**src/rtl/icache_pkg.sv**
```systemverilog
// rtl/icache_pkg.sv - shared constants and state encoding for the icache way port controller
package icache_pkg;
    localparam int ADDR_WIDTH   = 7;
    localparam int DATA_WIDTH   = 64;
    localparam int NUM_WMASKS   = 8;
    localparam int MAX_WR_BURST = 4;
    localparam int STREAK_WIDTH = $clog2(MAX_WR_BURST + 1);

    typedef enum logic {
        CLEAR = 1'b0,
        RUN   = 1'b1
    } state_t;
endpackage

```
**src/rtl/icache_way_port_ctrl.sv**
```systemverilog
// rtl/icache_way_port_ctrl.sv - shares one icache way SRAM port between fetch, refill and clear sweep
module icache_way_port_ctrl
    import icache_pkg::*;
(
    input  logic                  clk,
    input  logic                  rst,
    input  logic                  flush_req,
    output logic                  flush_busy,
    input  logic                  fetch_req,
    input  logic [ADDR_WIDTH-1:0] fetch_addr,
    output logic                  fetch_gnt,
    output logic                  fetch_rvalid,
    output logic [DATA_WIDTH-1:0] fetch_rdata,
    input  logic                  refill_req,
    input  logic [ADDR_WIDTH-1:0] refill_addr,
    input  logic [NUM_WMASKS-1:0] refill_wmask,
    input  logic [DATA_WIDTH-1:0] refill_data,
    output logic                  refill_gnt,
    output logic                  sram_csb0,
    output logic                  sram_web0,
    output logic [NUM_WMASKS-1:0] sram_wmask0,
    output logic [ADDR_WIDTH-1:0] sram_addr0,
    output logic [DATA_WIDTH-1:0] sram_din0,
    input  logic [DATA_WIDTH-1:0] sram_dout0
);
    state_t                  state;
    logic [ADDR_WIDTH-1:0]   clr_addr;
    logic [STREAK_WIDTH-1:0] wr_streak;
    logic [1:0]              rd_pipe;
    logic                    streak_full;

    assign streak_full  = (wr_streak == STREAK_WIDTH'(MAX_WR_BURST));
    assign flush_busy   = rst || (state == CLEAR);
    assign fetch_rvalid = rd_pipe[1] && !rst;
    assign fetch_rdata  = sram_dout0;

    // The macro registers these signals itself, so they are driven straight from state + requests.
    always_comb begin
        refill_gnt  = 1'b0;
        fetch_gnt   = 1'b0;
        sram_csb0   = 1'b1;
        sram_web0   = 1'b0;
        sram_wmask0 = '0;
        sram_addr0  = '0;
        sram_din0   = '0;
        if (!rst) begin
            if (state == CLEAR) begin
                sram_csb0   = 1'b0;
                sram_wmask0 = '1;
                sram_addr0  = clr_addr;
            end else if (refill_req && !(fetch_req && streak_full)) begin
                refill_gnt  = 1'b1;
                sram_csb0   = 1'b0;
                sram_wmask0 = refill_wmask;
                sram_addr0  = refill_addr;
                sram_din0   = refill_data;
            end else if (fetch_req) begin
                fetch_gnt   = 1'b1;
                sram_csb0   = 1'b0;
                sram_web0   = 1'b1;
                sram_addr0  = fetch_addr;
            end
        end
    end

    always_ff @(posedge clk) begin
        if (rst) begin
            state     <= CLEAR;
            clr_addr  <= '0;
            wr_streak <= '0;
            rd_pipe   <= '0;
        end else begin
            // The read pipe keeps moving during a sweep so reads granted before a flush complete.
            rd_pipe <= {rd_pipe[0], fetch_gnt};
            if (fetch_req && refill_gnt)
                wr_streak <= wr_streak + 1'b1;
            else
                wr_streak <= '0;
            case (state)
                CLEAR: begin
                    clr_addr <= clr_addr + 1'b1;
                    if (clr_addr == '1)
                        state <= RUN;
                end
                RUN: begin
                    if (flush_req) begin
                        state    <= CLEAR;
                        clr_addr <= '0;
                    end
                end
                default: state <= CLEAR;
            endcase
        end
    end
endmodule

```
**config.mk**
```make
export PLATFORM = ihp-sg13g2
export DESIGN_NAME = icache_way_port_ctrl
export DESIGN_NICKNAME = d
export VERILOG_FILES = /design/src/rtl/icache_pkg.sv /design/src/rtl/icache_way_port_ctrl.sv
export SDC_FILE = /design/constraint.sdc
export NUM_CORES = 1
export LEC_CHECK = 0
export BUFFER_PORTS_ARGS = -buffer_cell sg13g2_buf_1
export CELL_PAD_IN_SITES_DETAIL_PLACEMENT = 1
export CELL_PAD_IN_SITES_GLOBAL_PLACEMENT = 1
export CORE_ASPECT_RATIO = 0.6
export CORE_MARGIN = 18
export CORE_UTILIZATION = 18
export CTS_CLUSTER_SIZE = 7
export DETAILED_ROUTE_END_ITERATION = 7
export PLACE_DENSITY = 0.81
export SETUP_SLACK_MARGIN = 0.4
export SYNTH_ARGS = -nofsm -noshare
export SYNTH_HDL_FRONTEND = slang
export SYNTH_SLANG_ARGS = --single-unit
```
**constraint.sdc**
```tcl
create_clock -name clk -period 1.1 [get_ports clk]
set_input_delay 0.055 -clock clk [delete_from_list [all_inputs] [get_ports clk]]
set_output_delay 0.055 -clock clk [all_outputs]
set_load 0.1 [all_outputs]
```
# --- Yosys cells after proc, flatten, opt, wreduce, memory -nomap -nowiden ---
# Index checks and enable logic that the tools add are counted.
classes:
  muxes: 26
  eq_ne: 3
  add_sub_neg: 2
  reduce_logical: 8
  bitwise: 2
ops:
  columns: ["cell", "count"]
  rows:
  - ["$mux W64", 3]
  - ["$mux W7", 5]
  - ["$mux W8", 3]
  - ["$pmux W7 S2", 1]
  - ["$mux W1", 13]
  - ["$add A7 B1 Y7 const B", 1]
  - ["$eq A7 B7 Y1 const B", 1]
  - ["$logic_and A1 B1 Y1", 4]
  - ["$add A3 B1 Y3 const B", 1]
  - ["$eq A3 B3 Y1 const B", 1]
  - ["$logic_not A1 Y1", 2]
  - ["$ne A2 B2 Y1 const B", 1]
  - ["$not A1 Y1", 2]
  - ["$pmux W1 S2", 1]
  - ["$reduce_or A2 Y1", 1]
  - ["$logic_or A1 B1 Y1", 1]
totals:
  word_cells: 45
  regBits: 13
  out_inout_bits: 149

# --- Depth between registers and ports, before layout ---
# Gate-level depths: netlist of the first run.
depth:
  depth_word: 10
  ltp_mapped: 8
  depth_no_buf: 5

# --- Least setup slack after synthesis of the first run ---
# OpenSTA, ideal clock, no wires.
synth_path:
  kind: "register to output"
  start: "register wr_streak[2]"
  end: "output port sram_addr0[0]"
  t_arrival_ns: 1.917
  path_slack_ns: -0.872
  stages_incl_launch_ff: 6
  cell_sequence: "dfrbpq_1 -> nor2b_1 -> a21o_1 -> buf_1 -> nor3_1 -> nor4_1"
synth_between:
  elab_chain_cells: 7
synth_rtl:
  columns: ["element", "line", "source"]
  rows:
  - ["start, declared", "icache_way_port_ctrl.sv:28", "logic [STREAK_WIDTH-1:0] wr_streak;"]
  - ["start signal, assigned", "icache_way_port_ctrl.sv:76", "wr_streak <= wr_streak + 1'b1;"]
  - ["$eq A3 B3 Y1", "icache_way_port_ctrl.sv:32", "assign streak_full = (wr_streak == STREAK_WIDTH'(MAX_WR_BURST));"]
  - ["$logic_and A1 B1 Y1", "icache_way_port_ctrl.sv:51", "end else if (refill_req && !(fetch_req && streak_full)) begin"]
  - ["$logic_not A1 Y1", "icache_way_port_ctrl.sv:51", null]
  - ["$logic_and A1 B1 Y1", "icache_way_port_ctrl.sv:51", null]
  - ["$mux W7", "icache_way_port_ctrl.sv:51", null]
  - ["$mux W7", "icache_way_port_ctrl.sv:47", "if (state == CLEAR) begin"]
  - ["$mux W7", "icache_way_port_ctrl.sv:46", "if (!rst) begin"]
  - ["end, declared", "icache_way_port_ctrl.sv:22", "output logic [ADDR_WIDTH-1:0] sram_addr0,"]
# No other way between the ends.

# --- Worst setup path in the final report of the first run ---
layout_path:
  start: "register wr_streak[2]"
  end: "output port sram_din0[33]"
layout_between:
  elab_chain_cells: 7
layout_rtl:
  columns: ["element", "line", "source"]
  rows:
  - ["$eq A3 B3 Y1", "icache_way_port_ctrl.sv:32", null]
  - ["$logic_and A1 B1 Y1", "icache_way_port_ctrl.sv:51", null]
  - ["$logic_not A1 Y1", "icache_way_port_ctrl.sv:51", null]
  - ["$logic_and A1 B1 Y1", "icache_way_port_ctrl.sv:51", null]
  - ["$mux W64", "icache_way_port_ctrl.sv:51", null]
  - ["$mux W64", "icache_way_port_ctrl.sv:47", null]
  - ["$mux W64", "icache_way_port_ctrl.sv:46", null]
  - ["end, declared", "icache_way_port_ctrl.sv:23", "output logic [DATA_WIDTH-1:0] sram_din0,"]
# No other way between the ends.

==> results of run 1 <==
## flip-flops by register name, summed over array words and instances, names as in the netlist
| name | cells |
|---|---|
| clr_addr | 7 |
| wr_streak | 3 |
| rd_pipe | 2 |
| state | 1 |
## synth_stat cells, types with 3 or more instances
library cell / count / area (um2)
buf_1: 73 / 530
and2_1: 66 / 599
a21oi_1: 20 / 181
nand3_1: 14 / 127
dfrbpq_1: 13 / 637
nor2_1: 13 / 94.3
nand2_1: 8 / 58.1
nor2b_1: 8 / 72.6
nand4_1: 7 / 76.2
o21ai_1: 6 / 54.4
buf_8: 5 / 118
nor3_1: 5 / 45.4
inv_1: 4 / 21.8
and3_1: 3 / 38.1
nand2b_1: 3 / 27.2
## per-layer routing
layer | track usage [%] | vias to the layer above | wire (um)
Metal2 | 16.3 | 980 | 7890
Metal1 | - | 1103 | -
Metal5 | 0 | - | 0
Metal4 | 0.170 | 0 | 284
Metal3 | 11.2 | 55 | 6280
## kinds of logic (layout without fill, tap and decap cells)
kind of cell / count (synthesis) / in the layout / synth area share (%)
xor gates and xnor gates: 2 / 2 / 1.02
AOI/OAI and AO/OA: 27 / 27 / 8.70
DFF: 13 / 13 / 22.3
other: 1 / 13 / 0.254
and+or+nand+nor: 135 / 135 / 42.9
buffers and inverters: 86 / 235 / 24.8
## report_power, final
| part | total, mW | switching [mW] | internal [mW] |
|---|---|---|---|
| Clock | 0.330 | 0.126 | 0.204 |
| Sequential | 0.657 | 0.00710 | 0.650 |
| Combinational | 0.296 | 0.167 | 0.129 |
| Total | 1.28 | 0.300 | 0.983 |
## what timing repair did
action	in CTS	in global routing
pin swaps	8	13
resized for setup	38	36
setup endpoints to repair	96	96
setup buffers	7	11
## final timing paths
kind	depth (start not counted)	endpoint	slack, ns	startpoint
max	8	sram_din0[33]	-0.10	wr_streak[2]$_SDFF_PP0_
min reg2reg	1	rd_pipe[1]$_SDFF_PP0_	0.26	rd_pipe[0]$_SDFF_PP0_
max reg2reg	6	clr_addr[5]$_SDFFE_PP0P_	0.06	state$_SDFF_PP0_
min	0	fetch_rdata[11]	0.11	sram_dout0[11]
## layout make-up
type | count | area, um2 | share of cell area, %
tie cells | 13 | 94.3 | 1.48
flip-flops and latches | 13 | 650 | 10.2
clock buffers | 3 | 70.8 | 1.11
clock inverters | 1 | 5.44 | 0.0853
repair buffers | 225 | 3760 | 58.9
multi-input cells | 164 | 1750 | 27.4
inverters | 6 | 50.8 | 0.796
## worst max-delay path, cell delays in order (launching register included)
cell and delay [ns]:
dfrbpq_2 0.18, nor2b_2 0.09, a21o_1 0.15, nor2_2 0.12, buf_8 0.12, buf_16 0.08
buf_16 0.06, and2_2 0.12, buf_16 0.10
## stage by stage
stage | cells | setup WS (ns)
final | 425 | -0.103
after global placement | 402 | 0.0634
after floorplan | 276 | -0.214
after global routing | 425 | -0.166
after detailed placement | 403 | -0.116
after CTS | 414 | -0.103
==> flow_summary_export.csv, run 1 <==
group,metric,value,unit
cells_and_area,fill_cells,1090,
global_routing,antenna_found_initial,0,
place,place.gp.congestion,0.604,
floorplanning,ios,304,
timing,finalCritPeriodShare,109,%
power,fin_total_pwr,1.28,mW
floorplanning,core,15300,um2
logic_synthesis,avgSynthCellArea,10.8,um2
hold_path,hp-class,"input pin to output port",
logic_synthesis,synth_warnings,1,
floorplanning,taps,0,
timing,setup_viol,78,
setup_path,crit_arrival,1.15,ns
logic_synthesis,synth_ff_type,"dfrbpq_1",
cells_and_area,layout_common_cells,"buf_1 (109), buf_8 (89), and2_2 (64), buf_16 (18)",
place,post-dp-hpwl,12500,um
timing,maxSlewHeadroom,90.5,%
cells_and_area,layout-drive-gt1-share,52.2,%
outcome,violations,"setup timing",
outcome,status,"finished, violations left",
global_routing,grt_pass1_vias,2353,
cts,clockRootBuffer,"buf_8",
logic_synthesis,synth.cell_area,2860,um2
global_routing,grt_max_degree,9,
cts,numCtsBuffers,3,
cts,clkTransAtPathRegs,0.03,ns
detailed_routing,wl,14500,um
floorplanning,start_util,18.6,%
logic_synthesis,synthCells,264,
timing,setup_tns,-4.49,ns
timing,grt_setup_unrepaired,"yes",
global_routing,grt.overflow.total,0,
logic_synthesis,synth_seq_area_share,22.3,%
global_routing,grt_pass1_wl,19800,um
place,io_buffers,175,
setup_path,crit_path_end_kind,"output port",
timing,fmax,0.831,GHz
detailed_routing,dr.pass1.iters,4,
power,pwr_density_cell,201,nW/um2
floorplanning,die-area,26500,um2
cells_and_area,fin_util,41.6,%
power,leakagePower,615,nW
cells_and_area,fin_nets,581,
timing,fin_worst_skew,0.00153,ns
detailed_routing,drc_errors,0,
cts,clock_latency,0.13,ns
logic_synthesis,ys_ff_latch,13,
timing,drv_fanout,0,
cts,cts_tree,"done",
floorplanning,dieHeight,134,um
cells_and_area,layout_commonest_cell,"buf_1",
detailed_routing,drt_iter0_markers,153,
setup_path,worstSetupPathType,"flop to output port",
timing,period_needed,1.20,ns
cells_and_area,area_delta_synth_final,124,%
cts,h-tree-depth,1,
detailed_routing,vias,2138,
logic_synthesis,synth_cell_type_count,27,
job,max_cap_violations,0,
floorplanning,fp-row-count,25,
detailed_routing,vias_per_cell,5.03,
setup_path,cp.required,1.04,ns
timing,drv_slew,0,
timing,holdWs,0.110,ns
setup_path,cp_max_fo,8,
timing,fin_ws,-0.103,ns
floorplanning,die_w,199,um
setup_path,cp-start-kind,"flop",
cells_and_area,num_antenna_cells,0,
cts,postCtsHoldBufs,0,
power,vdd_drop_max,4.99,mV
timing,hold_violations,0,
timing,worst_pin_slew,0.238,ns
cts,clockBufferDepth,2,
global_routing,grt_usage,6.76,%
cells_and_area,stdcell_area,6380,um2
cts,cts.sinks,13,
detailed_routing,wl_per_cell,34.0,um
place,place_area,5450,um2
detailed_routing,ant_nets,0,
Power figures use the tool's default switching activity.
==> run 2, diff against run 1 <==
Settings changed: SKIP_CTS_REPAIR_TIMING set to 1.
==> run 2 against run 1 <==
  * The flow still finishes with violations (setup timing)
  * Register-to-register slack is essentially flat
  * Critical path type unchanged
  * Highest routed layer unchanged
  * Flip-flop and latch count is the same
  * Via count shrank 0.19%
  * Largest power group unchanged
  * Critical endpoint is now sram_din0[7]
==> flow_summary_export.csv, run 2 (same netlist as run 1, synthesis figures left out) <==
group,metric,value,unit
outcome,status,"finished, violations left",
outcome,violations,"setup timing",
cells_and_area,layout-drive-gt1-share,53.5,%
global_routing,antenna_found_initial,0,
timing,maxSlewHeadroom,90.5,%
detailed_routing,dr_wl_metal3,6310,um
setup_path,worstSetupPathType,"flop to output port",
global_routing,grt_usage,6.63,%
timing,finalCritPeriodShare,110,%
setup_path,cp_max_fo,8,
cells_and_area,regArea,650,um2
timing,setup_tns,-4.59,ns
place,dp_slack,-0.116,ns
global_routing,grt_pass1_wl,19400,um
hold_path,hp-class,"input pin to output port",
cells_and_area,fin_util,41.1,%
cells_and_area,reg_top3,"clr_addr: 7 flops, wr_streak: 3 flops, rd_pipe: 2 flops",
cells_and_area,fin_nets,580,
cells_and_area,layout_commonest_cell,"buf_1",
floorplanning,die_w,199,um
detailed_routing,wl_per_cell,33.5,um
timing,setup_viol,70,
setup_path,crit_arrival,1.15,ns
cells_and_area,area_delta_synth_final,121,%
detailed_routing,wl_metal4,58,um
global_routing,gr-usage-metal3,11.0,%
detailed_routing,dr.pass1.iters,4,
job,max_cap_violations,0,
cts,cts.sinks,13,
floorplanning,core,15300,um2
cts,clockBufferDepth,2,
setup_path,cp-start-kind,"flop",
global_routing,grt.overflow.total,0,
setup_path,critPathMaxStageDelay,0.19,ns
place,post-dp-hpwl,12500,um
setup_path,reg2reg_slack,0.06,ns
timing,drv_fanout,0,
global_routing,top_usage_layer,"Metal2",
cts,h-tree-depth,1,
timing,fin_ws,-0.105,ns
setup_path,path_cells,"nor2b_2, a21o_2, nor2_2, buf_8, buf_16, buf_16, and2_2, buf_16",
floorplanning,die-area,26500,um2
detailed_routing,ant_nets,0,
cts,numCtsBuffers,3,
cts,clockRootBuffer,"buf_8",
cells_and_area,final_cells,424,
cells_and_area,multi_input_area,1790,um2
cells_and_area,fill_cells,1095,
floorplanning,dieHeight,134,um
cts,clkTransAtPathRegs,0.03,ns
cells_and_area,layout_common_cells,"buf_1 (111), buf_8 (92), and2_2 (64), nand3_1 (14), buf_16 (14)",
floorplanning,start_util,18.6,%
setup_path,cp.required,1.04,ns
detailed_routing,drt_iter0_markers,119,
place,io_buffers,175,
floorplanning,ios,304,
power,fin_total_pwr,1.28,mW
timing,period_needed,1.21,ns
timing,drv_slew,0,
timing,grt_setup_unrepaired,"yes",
timing,fmax,0.830,GHz
power,vdd_drop_max,5.82,mV
detailed_routing,wl,14200,um
floorplanning,taps,0,
cells_and_area,num_antenna_cells,0,
setup_path,critPathMostFrequentCell,"buf_16",
cts,clock_latency,0.13,ns
timing,hold_violations,0,
global_routing,grt_pass1_vias,2311,
setup_path,ff2ff_path_depth,6,
cells_and_area,largest_reg_flops,7,
cells_and_area,registers.top_by_ff_count,"clr_addr",
place,place_area,5450,um2
power,pwr_density_cell,203,nW/um2
global_routing,use_metal4,0.170,%
timing,fin_worst_skew,0.00203,ns
global_routing,metal2_usage,15.9,%
setup_path,slowest_stage,"dfrbpq_2",
cells_and_area,stdcell_area,6310,um2
timing,worst_pin_slew,0.239,ns
global_routing,grt_max_degree,9,
detailed_routing,vias_per_cell,5.03,
detailed_routing,vias,2134,
timing,holdWs,0.110,ns
floorplanning,fp-row-count,25,
place,place.gp.congestion,0.604,
place,place_inst,403,
setup_path,crit_path_end_kind,"output port",
power,leakagePower,616,nW
detailed_routing,drt-metal2-wl,7850,um
hold_path,whs_path_depth,0,
detailed_routing,drc_errors,0,
cts,cts_tree,"done",
[run 2: cell count changes in the layout (fill, tap and decap cells not counted), sizes merged]
cell,delta
buf,-1
[run 2: final cells by class]
cell class | count | area share [%]
Clock buffer | 3 | 1.12
Clock inverter | 1 | 0.0863
Inverter | 6 | 0.805
Multi-Input combinational cell | 164 | 28.4
Sequential cell | 13 | 10.3
Tie cell | 13 | 1.50
Timing Repair Buffer | 224 | 57.8
[run 2: power breakdown]
part | internal (mW) | switching (mW)
clock | 0.204 | 0.124
combinational | 0.128 | 0.168
sequential | 0.650 | 0.00789
total | 0.982 | 0.300
[run 2: worst max-delay path: cells and delay by family (launching register included)]
kind | cells | cell delay [ns]
AND/OR/NAND/NOR | 3 | 0.33
buffers and inverters | 4 | 0.35
flip-flops | 1 | 0.19
AO/OA/AOI/OAI | 1 | 0.15
[run 2: per-layer routing]
metal	share of wire (%)	vias to the layer above
Metal4	0.41	0
Metal5	0	-
Metal1	-	1101
Metal3	44	24
Metal2	55	1009
[run 2: final timing paths]
check	endpoint	from
worst min register to register	rd_pipe[1]$_SDFF_PP0_	rd_pipe[0]$_SDFF_PP0_
worst max register to register	clr_addr[5]$_SDFFE_PP0P_	state$_SDFF_PP0_
worst min-delay path	fetch_rdata[11]	sram_dout0[11]
worst max-delay path	sram_din0[7]	wr_streak[2]$_SDFF_PP0_
